--- config.mk ---
export PLATFORM = asap7
export DESIGN_NAME = pipe_ctrl_fsm
export DESIGN_NICKNAME = d
export VERILOG_FILES = /design/src/rtl/pipe_ctrl_fsm_pkg.sv /design/src/rtl/pipe_ctrl_fsm_hazard_detect.sv /design/src/rtl/pipe_ctrl_fsm.sv
export SDC_FILE = /design/constraint.sdc
export NUM_CORES = 1
export LEC_CHECK = 0
export BUFFER_PORTS_ARGS = -buffer_cell BUFx2_ASAP7_75t_R
export CAP_MARGIN = 20
export CELL_PAD_IN_SITES_DETAIL_PLACEMENT = 1
export CELL_PAD_IN_SITES_GLOBAL_PLACEMENT = 1
export CORE_MARGIN = 2
export CORE_UTILIZATION = 27
export CORNER = BC
export CTS_CLUSTER_DIAMETER = 10
export DETAILED_ROUTE_END_ITERATION = 16
export GPL_TIMING_DRIVEN = 0
export MAX_ROUTING_LAYER = M5
export PLACE_DENSITY = 0.81
export SLEW_MARGIN = 20
export SYNTH_ARGS = -nofsm -noshare
export SYNTH_HDL_FRONTEND = slang
export SYNTH_SLANG_ARGS = --single-unit
--- constraint.sdc ---
# times in ps, capacitances in fF
create_clock -name clk_i -period 120 [get_ports clk_i]
set_input_delay 6 -clock clk_i [delete_from_list [all_inputs] [get_ports clk_i]]
set_output_delay 6 -clock clk_i [all_outputs]
set_load 5 [all_outputs]
--- src/rtl/pipe_ctrl_fsm_pkg.sv ---
`default_nettype none
// +--------------------------------------------------------------------------+
// | Module  : pipe_ctrl_fsm_pkg                                              |
// | Brief   : Y86-64 encodings and control-FSM state type for pipe_ctrl_fsm  |
// | Rev     : 1.0  initial release                                           |
// +--------------------------------------------------------------------------+
package pipe_ctrl_fsm_pkg;

    localparam logic [3:0] c_I_JXX    = 4'h7;
    localparam logic [3:0] c_I_RET    = 4'h9;
    localparam logic [3:0] c_I_MRMOVQ = 4'h5;
    localparam logic [3:0] c_I_POPQ   = 4'hB;
    localparam logic [3:0] c_R_NONE   = 4'hF;
    localparam logic [3:0] c_S_AOK    = 4'h1;

    typedef enum logic [1:0] {
        CTL_RUN      = 2'd0,
        CTL_RET_WAIT = 2'd1,
        CTL_HALTED   = 2'd2
    } ctl_state_e;

    // Instructions whose result only exists after the memory stage.
    function automatic logic is_mem_load(input logic [3:0] icode);
        return (icode == c_I_MRMOVQ) || (icode == c_I_POPQ);
    endfunction

endpackage
`default_nettype wire

--- src/rtl/pipe_ctrl_fsm_hazard_detect.sv ---
`default_nettype none
// +--------------------------------------------------------------------------+
// | Module  : pipe_hazard_detect                                             |
// | Brief   : Combinational load-use / mispredict / ret / exception terms    |
// | Rev     : 1.0  initial release                                           |
// +--------------------------------------------------------------------------+
module pipe_hazard_detect
    import pipe_ctrl_fsm_pkg::*;
(
    input  logic [3:0] D_icode_i,
    input  logic [3:0] d_srcA_i,
    input  logic [3:0] d_srcB_i,
    input  logic [3:0] E_icode_i,
    input  logic [3:0] E_dstM_i,
    input  logic       e_Cnd_i,
    input  logic [3:0] m_stat_i,
    input  logic [3:0] W_stat_i,
    output logic       load_use_o,
    output logic       mispred_o,
    output logic       ret_d_o,
    output logic       exc_m_o,
    output logic       exc_w_o
);

    assign load_use_o = is_mem_load(E_icode_i) && (E_dstM_i != c_R_NONE) &&
                        ((E_dstM_i == d_srcA_i) || (E_dstM_i == d_srcB_i));
    assign mispred_o  = (E_icode_i == c_I_JXX) && !e_Cnd_i;
    assign ret_d_o    = (D_icode_i == c_I_RET);
    assign exc_m_o    = (m_stat_i != c_S_AOK);
    assign exc_w_o    = (W_stat_i != c_S_AOK);

endmodule
`default_nettype wire

--- src/rtl/pipe_ctrl_fsm.sv ---
`default_nettype none
// +--------------------------------------------------------------------------+
// | Module  : pipe_ctrl_fsm                                                  |
// | Brief   : Y86-64 stall/bubble sequencer with ret drain and sticky halt.  |
// |           Optional perf counters enabled by PIPE_PERF_CNT_EN.            |
// | Rev     : 1.0  initial release                                           |
// +--------------------------------------------------------------------------+
module pipe_ctrl_fsm
    import pipe_ctrl_fsm_pkg::*;
#(
    parameter int RET_DRAIN = 2,
    parameter int CNT_W     = 32
) (
    input  logic       clk_i,
    input  logic       rst_i,
    input  logic [3:0] D_icode_i,
    input  logic [3:0] d_srcA_i,
    input  logic [3:0] d_srcB_i,
    input  logic [3:0] E_icode_i,
    input  logic [3:0] E_dstM_i,
    input  logic       e_Cnd_i,
    input  logic [3:0] m_stat_i,
    input  logic [3:0] W_stat_i,
    output logic       F_stall_o,
    output logic       D_stall_o,
    output logic       D_bubble_o,
    output logic       E_bubble_o,
    output logic       M_bubble_o,
    output logic       W_stall_o,
    output logic [1:0] ctrl_state_o
`ifdef PIPE_PERF_CNT_EN
    ,
    output logic [CNT_W-1:0] stall_cnt_o,
    output logic [CNT_W-1:0] bubble_cnt_o,
    output logic [CNT_W-1:0] mispred_cnt_o
`endif
);

    localparam int c_RCNT_W = $clog2(RET_DRAIN + 1);

    ctl_state_e          state_q, state_d;
    logic [c_RCNT_W-1:0] ret_cnt_q, ret_cnt_d;
    logic w_load_use, w_mispred, w_ret_d, w_exc_m, w_exc_w;
    logic w_f_stall, w_d_stall, w_d_bubble, w_e_bubble, w_m_bubble, w_w_stall;

    pipe_hazard_detect u_hazard (
        .D_icode_i  (D_icode_i),
        .d_srcA_i   (d_srcA_i),
        .d_srcB_i   (d_srcB_i),
        .E_icode_i  (E_icode_i),
        .E_dstM_i   (E_dstM_i),
        .e_Cnd_i    (e_Cnd_i),
        .m_stat_i   (m_stat_i),
        .W_stat_i   (W_stat_i),
        .load_use_o (w_load_use),
        .mispred_o  (w_mispred),
        .ret_d_o    (w_ret_d),
        .exc_m_o    (w_exc_m),
        .exc_w_o    (w_exc_w)
    );

    always_ff @(posedge clk_i or posedge rst_i) begin
        if (rst_i) begin
            state_q   <= CTL_RUN;
            ret_cnt_q <= '0;
        end else begin
            state_q   <= state_d;
            ret_cnt_q <= ret_cnt_d;
        end
    end

    always_comb begin
        state_d    = state_q;
        ret_cnt_d  = ret_cnt_q;
        w_f_stall  = 1'b0;
        w_d_stall  = 1'b0;
        w_d_bubble = 1'b0;
        w_e_bubble = 1'b0;
        w_m_bubble = 1'b0;
        w_w_stall  = 1'b0;
        case (state_q)
            CTL_RUN: begin
                if (w_exc_w) begin
                    {w_f_stall, w_d_bubble, w_e_bubble, w_m_bubble, w_w_stall} = '1;
                    state_d = CTL_HALTED;
                end else begin
                    w_m_bubble = w_exc_m;
                    // Stall wins over bubble in D, so a waiting ret is kept, not squashed.
                    if (w_load_use) begin
                        w_f_stall  = 1'b1;
                        w_d_stall  = 1'b1;
                        w_e_bubble = 1'b1;
                    end else if (w_mispred) begin
                        w_d_bubble = 1'b1;
                        w_e_bubble = 1'b1;
                    end else if (w_ret_d) begin
                        w_f_stall  = 1'b1;
                        w_d_bubble = 1'b1;
                        state_d    = CTL_RET_WAIT;
                        ret_cnt_d  = c_RCNT_W'(RET_DRAIN);
                    end
                end
            end
            CTL_RET_WAIT: begin
                if (w_exc_w) begin
                    {w_f_stall, w_d_bubble, w_e_bubble, w_m_bubble, w_w_stall} = '1;
                    state_d   = CTL_HALTED;
                    ret_cnt_d = '0;
                end else begin
                    w_f_stall  = 1'b1;
                    w_d_bubble = 1'b1;
                    w_m_bubble = w_exc_m;
                    ret_cnt_d  = ret_cnt_q - c_RCNT_W'(1);
                    if (ret_cnt_q == c_RCNT_W'(1)) begin
                        state_d = CTL_RUN;
                    end
                end
            end
            CTL_HALTED: begin
                {w_f_stall, w_d_bubble, w_e_bubble, w_m_bubble, w_w_stall} = '1;
            end
            default: begin
                state_d   = CTL_RUN;
                ret_cnt_d = '0;
            end
        endcase
    end

    // Reset drives the controls directly so the pipeline is held from the very first instant.
    assign F_stall_o    = rst_i | w_f_stall;
    assign D_stall_o    = !rst_i & w_d_stall;
    assign D_bubble_o   = rst_i | w_d_bubble;
    assign E_bubble_o   = rst_i | w_e_bubble;
    assign M_bubble_o   = rst_i | w_m_bubble;
    assign W_stall_o    = !rst_i & w_w_stall;
    assign ctrl_state_o = state_q;

`ifdef PIPE_PERF_CNT_EN
    logic w_stall_inc, w_bubble_inc, w_mispred_inc;
    logic [CNT_W-1:0] stall_cnt_q, bubble_cnt_q, mispred_cnt_q;

    always_comb begin
        w_stall_inc   = 1'b0;
        w_bubble_inc  = 1'b0;
        w_mispred_inc = 1'b0;
        if (state_q == CTL_RUN && !w_exc_w) begin
            w_stall_inc   = w_load_use || (!w_mispred && w_ret_d);
            w_mispred_inc = !w_load_use && w_mispred;
        end else if (state_q == CTL_RET_WAIT && !w_exc_w) begin
            w_stall_inc = 1'b1;
        end
        w_bubble_inc = (state_q != CTL_HALTED) && w_e_bubble;
    end

    always_ff @(posedge clk_i or posedge rst_i) begin
        if (rst_i) begin
            stall_cnt_q   <= '0;
            bubble_cnt_q  <= '0;
            mispred_cnt_q <= '0;
        end else begin
            stall_cnt_q   <= stall_cnt_q   + CNT_W'(w_stall_inc);
            bubble_cnt_q  <= bubble_cnt_q  + CNT_W'(w_bubble_inc);
            mispred_cnt_q <= mispred_cnt_q + CNT_W'(w_mispred_inc);
        end
    end

    assign stall_cnt_o   = stall_cnt_q;
    assign bubble_cnt_o  = bubble_cnt_q;
    assign mispred_cnt_o = mispred_cnt_q;
`else
    if (CNT_W > 0) begin : g_no_perf_cnt
    end
`endif

endmodule
`default_nettype wire

[Word level (Yosys, flattened, before mapping)]
Index checks and enable logic that the tools add are counted.
Widths: inputs -> output; s select.
Word-level totals
  register bits: 4
  logic and storage cells: 75
Operators by class
  add/sub/neg operators: 1
  equal/unequal tests: 20
  mux-type cells: 33
  bitwise operators: 7
  reductions and logical operators: 12
Operators by type and width (count)
  $mux 2: 11
  $mux 1: 15
  $pmux 2 s3: 2
  $reduce_and 5->1: 2
  $eq 4x3->1 const B: 2
  $eq 4x4->1: 2
  $eq 4x4->1 const B: 2
  $ne 4x1->1 const B: 2
  $pmux 1 s2: 4
  $ne 2x2->1 const B: 3
  $ne 3x3->1 const B: 2
  $eq 2x1->1 const B: 2
  $ne 4x4->1 const B: 1
  $or 1x1->1: 4
  $reduce_or 2->1: 2
  $logic_and 1x1->1: 3
  $ne 3x1->1 const B: 1
  $ne 3x2->1 const B: 1
  $pmux 1 s3: 1
  $and 1x1->1: 2
  $eq 2x2->1 const B: 1
  $logic_not 1->1: 2
  $logic_not 2->1: 1
  $logic_or 1x1->1: 2
  other kinds (3): 3

[Logic depth before layout (Yosys ltp)]
Gate-level depths: netlist (run 1).
  word-level depth: 8
  gate-level depth with buffers: 5
  gate-level depth less buffers: 5

[Modules after synthesis]
From an unflattened synthesis (run 1), not the netlist that was laid out.
Unflattened totals
  cell total of the unflattened synthesis: 67
  area total of the unflattened synthesis: 7.567 um^2
Modules (own cells, without submodules)
  pipe_ctrl_fsm: instances 1, cells each 39, area each 4.680 um^2
  pipe_hazard_detect: instances 1, cells each 28, area each 2.887 um^2

[Least setup slack after synthesis (run 1)]
No wires, ideal clock.
  kind: register -> output
  start: reg state_q[1], in the netlist ctrl_state_o[1]
  end: out E_bubble_o
  arrival time: 143.5 ps
  setup slack: -29.5 ps
  stages on the path, launching flop included: 5
  path buffers: 0
  cells stage by stage: DFFASRHQNx1 AND4x1 INVx1 AND2x2 OR3x1
On the way
  word-level cells in the longest chain between the ends: 3
  elaborated cells on any way between the ends: 5
  classes of those cells: eq/ne: 2; mux: 1; bitwise: 1; reduce/logical: 1
Ends and longest elaborated chain
  from (decl): line pipe_ctrl_fsm.sv:41  | ctl_state_e state_q, state_d;
  from (signal assigned): line pipe_ctrl_fsm.sv:67  | state_q <= state_d;
  $eq 2x2->1, or another cell as far along: line pipe_ctrl_fsm.sv:81  | case (state_q)
  $pmux 1 s3 *: line pipe_ctrl_fsm.sv:81
  $or 1x1->1 *: line pipe_ctrl_fsm.sv:133  | assign E_bubble_o = rst_i | w_e_bubble;
  to (decl): line pipe_ctrl_fsm.sv:27  | output logic E_bubble_o,
Every way passes the cells marked *; elsewhere a longest branch is shown, timed or not.

[Worst setup path after layout (run 1)]
Ends and elaborated chain as after synthesis.

==> impl_metrics.tcl, run 1 <==
set metrics [dict create \
    chipWidth_um 9.27 \
    pin_count 39 \
    nFillCells 215 \
    cts_root_buf "BUFx2" \
    failed_checks "negative setup slack" \
    dr.pass1.iters 2 \
    grt_pass1_wl_um 421 \
    status "finished, violations left" \
    die_area_um2 85.9 \
    synth_sequential_area_ratio_pct 20.2 \
    cpPeakStageDelay_ps 41 \
    synthArstFlopShare_pct 100 \
    clk_path_buf_depth 2 \
    dr_total_vias 796 \
    clk_latency_ps 26 \
    fin_crit_ps 173 \
    yosysTopAreaCell "DFFASRHQNx1" \
    crit_fanout 4 \
    tightest_slew_ps 34.7 \
    yosysMostFrequentCell "INVx1" \
    die_y_um 9.27 \
    post-route-period-util_pct 144 \
    p_leak_nw 10.2 \
    synth_top_flop_cell "DFFASRHQNx1" \
    start_util_pct 29.7 \
    dp_worst_setup_slack_ps -40.0 \
    crit_path_start_kind "flop" \
    wirelength_um 254 \
    port_buffers 38 \
    drc 0 \
    yosys_warnings 1 \
    clock_skew_ps 0.911 \
    path_cells "AND4x2 -> INVx2 -> AND2x4 -> OR3x2 -> BUFx6f" \
    max-slew-margin-rel_pct 89.1 \
    max_freq_ghz 5.78 \
    cts_inserted_buffers 3 \
    setup_tns_ps -334 \
    m3_length_um 106 \
    p_int_uw 107 \
    antenna_left 0 \
    rsz0062_at_grt "yes" \
    power_density_nw_per_um2 11600 \
    grt_pass1_vias 895 \
    cts_sinks 4 \
    wl_per_cell_um 1.62 \
    path_class "flop to primary output" \
    ir_drop_v 0.00500 \
    drive_gt1_share_pct 60.3 \
    std_cell_rows 18 \
    syn_area_per_cell_um2 0.109 \
    ys_ff_latch 4 \
    final.setup.worst_slack_ps -52.9 \
    viasPerCell 5.07 \
    hold_path_class "input pin to asynchronous set/reset pin" \
    p_comb_share_pct 41.0 \
    cts_htree_levels 1 \
    synth_top_area_share_pct 20.2 \
    setup_violations 10 \
    nNetsFinal 154 \
    yosys.cell_types.count 21 \
    clk_pin_slew_ps 8 \
    overflow 0 \
    crit_arrival_ps 167 \
    syn_area_um2 7.49 \
    area_growth_syn_to_layout_pct 75.7 \
    coreArea_um2 25.2 \
    timing.critical_path.slowest_stage_cell "DFFASRHQNx1" \
    grtUsageTotal_pct 5.07 \
    wl_m4_um 40 \
    yosys-top-cells-area "DFFASRHQNx1 20%, XOR2x2 17%, INVx1 9.3%, AO21x1 7.0%, OR3x1 7.0%" \
    grt_max_degree 9 \
    slew_viol_final 0 \
    drv_cap 0 \
    diodes 0 \
    sw_frac_of_total_pct 29.9 \
    dp_hpwl_um 226 \
    finalHoldViolations 0 \
    pwr-share-seq_pct 23.4 \
    p_switching_uw 45.6 \
    m2_length_um 87 \
    worstPathRequired_ps 114 \
    synth_commonest_cells "16 x INVx1, 8 x XOR2x2, 6 x AO21x1, 6 x OR3x1" \
    critPathCaptureType "primary output" \
    gp_congestion 0.563 \
    synthCells 69 \
    drt_iter0_drc 4 \
    cts_tree "done" \
    p_clk_share_pct 35.6 \
]
-- worst max-delay path, delay by kind of cell, from the launching register on --
| kind | cells | cell delay, ps |
|---|---|---|
| buf+inv | 2 | 25 |
| flops | 1 | 41 |
| simple gates | 3 | 73 |
-- layer usage --
metal | GRT usage, % | vias to the layer above | share of wire [%]
M1 | - | 337 | -
M2 | 6.37 | 400 | 34
M3 | 6.93 | 43 | 42
M4 | 3.68 | 16 | 16
M5 | 2.50 | 0 | 7.9
M6 | - | 0 | 0
M7 | - | - | 0
-- power by group through the flow --
stage / sequential, mW / combinational [mW] / clock (mW)
final: 0.0357 / 0.0626 / 0.0542
after global routing: 0.0357 / 0.0656 / 0.0571
after floorplan: 0.0362 / 0.0321 / 0
after CTS: 0.0357 / 0.0630 / 0.0545
after global placement: 0.0362 / 0.0608 / 0
after detailed placement: 0.0362 / 0.0618 / 0
-- cell type report --
type	count	area (µm²)	share of cell area, %
Multi-Input combinational cell	47	5.37	40.8
Tap cell	36	1.05	7.97
Timing Repair Buffer	46	3.94	29.9
Tie cell	4	0.175	1.33
Clock buffer	3	0.219	1.66
Inverter	16	0.758	5.76
Sequential cell	4	1.52	11.5
Buffer	1	0.146	1.11
-- cell usage in the layout, fill, tap and decap left out, types with 2 or more instances in the layout --
cell type,n
XOR2x2,8
DFFASRHQNx1,4
AO21x1,4
BUFx6f,7
OR4x1,4
AND4x1,2
BUFx2,35
OR2x2,2
BUFx3,7
INVx1,14
OR3x1,5
AO21x2,2
TIEHIx1,4
NAND2x1,2
AND3x1,2
NOR2x1,2
-- per-stage QoR --
step                instance area, µm²  util [%]  total power [mW]  cells  hold WS, ps
floorplan                         7.74         -            0.0683     72         3.78
global placement                  11.6      45.9            0.0970    146         20.2
detailed placement                11.6      45.9            0.0980    146         20.5
CTS                               12.7      50.3             0.153    153         2.41
global route                      13.2      52.3             0.158    157         3.50
finish                            13.2      52.3             0.152    157         2.36
-- state kept, by name, indices dropped and copies added, names as in the netlist --
signal and flops:
ctrl_state_o 2, ret_cnt_q 2
-- worst paths after layout --
path | start | slack [ps] | to | cells after the start
setup / recovery | ctrl_state_o[1]$_DFFE_PP0P_ | -53 | E_bubble_o | 5
hold / removal | rst_i | 2 | ctrl_state_o[1]$_DFFE_PP0P_ | 3
setup reg to reg | ctrl_state_o[1]$_DFFE_PP0P_ | -34 | ret_cnt_q[1]$_DFFE_PP0P_ | 5
hold reg to reg | ret_cnt_q[0]$_DFFE_PP0P_ | 62 | ret_cnt_q[0]$_DFFE_PP0P_ | 3
max in group asynchronous | rst_i | 106 | ctrl_state_o[0]$_DFFE_PP0P_ | 3
min in group clk_i | W_stat_i[0] | 28 | ret_cnt_q[1]$_DFFE_PP0P_ | 5
-- cell families (layout without fill, tap and decap cells) --
kind of cell	Yosys count	in the layout	share of synthesized area, %
DFF	4	4	20.2
AOI/OAI and AO/OA	12	12	18.1
and+or+nand+nor	27	27	33.7
xor gates and xnor gates	8	8	17.1
buffers and inverters	17	66	10.3
other	1	4	0.584
-- what timing repair did --
action | 4_1_cts | 5_1_grt
resized for setup | 20 | 6
cloned | 0 | 0
endpoints found under the hold margin | 4 | 0
pin swaps | 4 | 5
setup buffers | 3 | 5
setup endpoints to repair | 9 | 10
hold buffers | 1 | 0
Power figures use the tool's default switching activity.
==> run 2, diff against run 1 <==
- CORE_UTILIZATION: 27 -> 28
- CTS_BUF_LIST: not set -> BUFx8_ASAP7_75t_R
- CTS_CLUSTER_DIAMETER: 10 -> 8
- PLACE_DENSITY: 0.81 -> 0.84
==> impl_metrics.tcl, run 2 (synthesis results as in run 1) <==
set metrics [dict create \
    status "finished, violations left" \
    failed_checks "negative setup slack" \
    drc 0 \
    drv_cap 0 \
    wl_per_cell_um 1.73 \
    tightest_slew_ps 35.4 \
    area_growth_syn_to_layout_pct 80.7 \
    die_y_um 9.17 \
    pin_count 39 \
    drt_iter0_drc 0 \
    gp_congestion 0.566 \
    clk_path_buf_depth 2 \
    power_density_nw_per_um2 17300 \
    port_buffers 38 \
    path_class "flop to primary output" \
    die_area_um2 84.1 \
    diodes 0 \
    fin_util_pct 54.9 \
    final.setup.worst_slack_ps -60.4 \
    crit_start "ctrl_state_o[1]$_DFFE_PP0P_" \
    cts_htree_levels 1 \
    wl_m4_um 49 \
    p_switching_uw 48.2 \
    grt_max_degree 7 \
    nNetsFinal 154 \
    p_int_uw 187 \
    start_util_pct 30.4 \
    fin_crit_ps 180 \
    ir_drop_v 0.00754 \
    cts_inserted_buffers 3 \
    clock_skew_ps 0.331 \
    hold_path_class "input pin to asynchronous set/reset pin" \
    dr.pass1.iters 1 \
    m2_length_um 81 \
    setup_violations 8 \
    m4_usage_pct 4.25 \
    grt_pass1_wl_um 420 \
    reg2reg_setup_slack_ps -38 \
    top_usage_layer "M3" \
    finalHoldViolations 0 \
    std_cell_rows 18 \
    setup_tns_ps -384 \
    viasPerCell 5.26 \
    grt_pass1_vias 886 \
    crit_fanout 6 \
    cts_tree "done" \
    cts_root_buf "BUFx8" \
    slew_viol_final 0 \
    max-slew-margin-rel_pct 88.9 \
    dp_hpwl_um 228 \
    worstPathRequired_ps 114 \
    timing.rr.start "ctrl_state_o[1]$_DFFE_PP0P_" \
    fin_cells 157 \
    grtUsageTotal_pct 5.22 \
    placed_area_um2 11.6 \
    pwr-share-seq_pct 15.2 \
    crit_path_start_kind "flop" \
    p_leak_nw 10.6 \
    sw_frac_of_total_pct 20.5 \
    wirelength_um 272 \
    cp-endpoint "E_bubble_o" \
    place_inst 146 \
    p_clk_share_pct 57.7 \
    globalRoutem2Util_pct 5.99 \
    cts_sinks 4 \
    clk_latency_ps 31 \
    groute.layer.m3.usage_pct 7.57 \
    clk_pin_slew_ps 6 \
    mostFrequentLayoutCell "BUFx2" \
    post-route-period-util_pct 150 \
    max_freq_ghz 5.54 \
    m3_length_um 120 \
    overflow 0 \
    coreArea_um2 24.7 \
    finish.instance_area_um2 13.5 \
    critPathCaptureType "primary output" \
    chipWidth_um 9.17 \
    rsz0062_at_grt "yes" \
    crit_arrival_ps 174 \
    drive_gt1_share_pct 61.2 \
    regToRegEndpoint "ret_cnt_q[0]$_DFFE_PP0P_" \
    worst_r2r_path_depth 6 \
    antenna_left 0 \
    p_comb_share_pct 27.1 \
    final_cell_mix "32 x BUFx2, 13 x INVx1, 8 x XOR2x2, 8 x BUFx6f, 6 x BUFx3" \
    dr_total_vias 826 \
]
## run 2: per-stage QoR
step                total power [mW]  hold WS (ps)  setup WS [ps]
global placement              0.0969          20.2          -38.6
global route                   0.243          13.0          -64.7
finish                         0.235          10.7          -60.4
CTS                            0.236          10.4          -60.3
detailed placement            0.0983          20.3          -40.7
floorplan                     0.0683          3.78          -20.4
## run 2: worst max-delay path, cell delays in order, from the launching register on
cell and delay [ps]:
DFFASRHQNx1 41, AND4x2 37, INVx2 11, AND2x4 15, OR3x2 23, BUFx6f 15
## run 2: cell type report
cell class / instances / area (µm²)
flip-flops and latches: 4 / 1.52
tie cells: 4 / 0.175
fillers: 200 / 11.1
well taps: 36 / 1.05
clock buffers: 3 / 0.525
multi-input cells: 47 / 5.37
plain buffers: 1 / 0.146
repair buffers: 46 / 3.99
inverters: 16 / 0.773
## run 2: worst min path at each step
stage / start / endpoint / slack, ps / depth (start not counted)
CTS: rst_i / ctrl_state_o[1]$_DFFE_PP0P_ / 10 / 4
floorplan: rst_i / ctrl_state_o[0]$_DFFE_PP0P_ / 4 / 1
finish: rst_i / ctrl_state_o[1]$_DFFE_PP0P_ / 11 / 4
global route: rst_i / ctrl_state_o[1]$_DFFE_PP0P_ / 13 / 4
detailed placement: rst_i / ctrl_state_o[1]$_DFFE_PP0P_ / 20 / 2
global placement: rst_i / ctrl_state_o[1]$_DFFE_PP0P_ / 20 / 2
## run 2: what timing repair did
action,CTS,global route
endpoints found under the setup margin,9,10
gates resized for setup,21,7
endpoints found under the hold margin,4,0
cloned,0,0
pin swaps,3,3
setup buffers,6,0
hold buffers,2,0
## run 2: power by group through the flow
stage / Clock (mW) / Combinational [mW] / Sequential, mW
2_1_floorplan: 0 / 0.0321 / 0.0362
3_3_place_gp: 0 / 0.0606 / 0.0362
3_5_place_dp: 0 / 0.0621 / 0.0362
4_1_cts: 0.137 / 0.0639 / 0.0357
5_1_grt: 0.140 / 0.0666 / 0.0357
6_report: 0.135 / 0.0637 / 0.0357
## run 2: layer usage
metal	share of wire, %	vias to the layer above
M7	0	-
M6	0	0
M5	7.4	0
M4	18	17
M3	44	52
M2	30	420
M1	-	337
==> run 3, diff against run 2 <==
- HOLD_SLACK_MARGIN: not set -> 15.0
- REMOVE_ABC_BUFFERS: not set -> 1
==> impl_metrics.tcl, run 3 (synthesis results as in run 1) <==
set metrics [dict create \
    status "finished, violations left" \
    failed_checks "negative setup slack" \
    power_density_nw_per_um2 17900 \
    dp_hpwl_um 227 \
    clk_pin_slew_ps 7 \
    worstPathRequired_ps 114 \
    grt_max_degree 6 \
    post-route-period-util_pct 148 \
    top_usage_layer "M3" \
    tightest_slew_ps 30.8 \
    clk_path_buf_depth 2 \
    dr_total_vias 805 \
    slew_viol_final 0 \
    critPathCaptureType "primary output" \
    power_uw 237 \
    dr.pass1.iters 2 \
    cts_sinks 4 \
    drt_iter0_drc 6 \
    place_inst 145 \
    finalHoldViolations 0 \
    max-slew-margin-rel_pct 90.4 \
    fin_crit_ps 178 \
    diodes 0 \
    setup_tns_ps -376 \
    drc 0 \
    clk_latency_ps 31 \
    overflow 0 \
    die_area_um2 84.1 \
    grt_pass1_vias 892 \
    area_growth_syn_to_layout_pct 76.3 \
    cts_htree_levels 1 \
    hold_path_class "input pin to asynchronous set/reset pin" \
    grtUsageTotal_pct 5.20 \
    cts_tree "done" \
    final_cell_mix "33 x BUFx2, 12 x INVx1, 12 x BUFx3, 8 x XOR2x2" \
    cts_inserted_buffers 3 \
    crit_fanout 4 \
    ir_drop_v 0.0105 \
    holdWs_ps 20.3 \
    wirelength_um 267 \
    globalRoutem2Util_pct 5.79 \
    viasPerCell 5.09 \
    multi_input_area_um2 5.29 \
    coreArea_um2 24.7 \
    start_util_pct 30.4 \
    clock_skew_ps 0.594 \
    groute.layer.m3.usage_pct 7.36 \
    path_class "flop to primary output" \
    drv_cap 0 \
    rsz0062_at_grt "yes" \
    regArea_um2 1.52 \
    setup_violations 10 \
    wl_per_cell_um 1.69 \
    chipWidth_um 9.17 \
    final.setup.worst_slack_ps -57.6 \
    gp_congestion 0.571 \
    port_buffers 38 \
    die_y_um 9.17 \
    antenna_left 0 \
    nNetsFinal 155 \
    fin_cells 158 \
    grt_pass1_wl_um 426 \
    pin_count 39 \
    nFillCells 215 \
    mostFrequentLayoutCell "BUFx2" \
    cts_root_buf "BUFx8" \
    m4_usage_pct 4.39 \
    max_freq_ghz 5.63 \
    drive_gt1_share_pct 58.2 \
    crit_path_start_kind "flop" \
    crit_arrival_ps 172 \
    p_leak_nw 9.58 \
    std_cell_rows 18 \
]
-- run 3: cell count changes in the layout (fill, tap and decap cells not counted), sizes merged --
cell  before  now
BUF       50   51
-- run 3: cell type report --
class                   instances  share of cell area, %
repair buffers                 48                   29.2
clock buffers                   3                   3.97
tie cells                       4                   1.32
multi-input cells              47                   40.1
flip-flops and latches          4                   11.5
inverters                      16                   5.96
well taps                      36                   7.95
-- run 3: layer usage --
layer,vias to the layer above,wire [µm],part of all wire (%)
M1,339,-,-
M2,396,79,30
M3,52,114,43
M4,18,49,18
M5,0,23,8.6
M6,0,0,0
M7,-,0,0
-- run 3: timing repair --
action,4_1_cts,5_1_grt
setup buffers,7,1
hold buffers,3,0
endpoints found under the hold margin,4,0
pin swaps,7,2
setup endpoints to repair,11,11
resized for setup,19,3
-- run 3: worst paths after layout --
| check | from | cells past startpoint | slack [ps] | endpoint |
|---|---|---|---|---|
| min | rst_i | 5 | 20 | ctrl_state_o[1]$_DFFE_PP0P_ |
| max | ctrl_state_o[1]$_DFFE_PP0P_ | 5 | -58 | E_bubble_o |
| min reg2reg | ret_cnt_q[0]$_DFFE_PP0P_ | 3 | 62 | ret_cnt_q[0]$_DFFE_PP0P_ |
| max reg2reg | ctrl_state_o[1]$_DFFE_PP0P_ | 5 | -34 | ret_cnt_q[1]$_DFFE_PP0P_ |
| min in group clk_i | W_stat_i[0] | 5 | 23 | ret_cnt_q[1]$_DFFE_PP0P_ |
| max in group asynchronous | rst_i | 5 | 85 | ret_cnt_q[1]$_DFFE_PP0P_ |
-- run 3: per-stage QoR --
step / cell area (µm²) / util [%] / setup WS, ps
floorplan: 7.55 / - / -29.9
global placement: 11.4 / 46.1 / -46.5
detailed placement: 11.4 / 46.1 / -46.3
CTS: 13.2 / 53.3 / -56.8
global route: 13.2 / 53.5 / -61.6
finish: 13.2 / 53.5 / -57.6
-- run 3: worst max-delay path: stages (launching register included) --
cell and delay, ps:
DFFASRHQNx1 41, AND4x2 35, INVx2 11, AND2x4 15, OR3x1 19, BUFx3 17
-- run 3: report_power, final --
part | switching [mW] | internal [mW] | total [mW]
Combinational | 0.0248 | 0.0394 | 0.0642
Clock | 0.0246 | 0.112 | 0.137
Sequential | 0.000100 | 0.0356 | 0.0357
Total | 0.0495 | 0.187 | 0.237
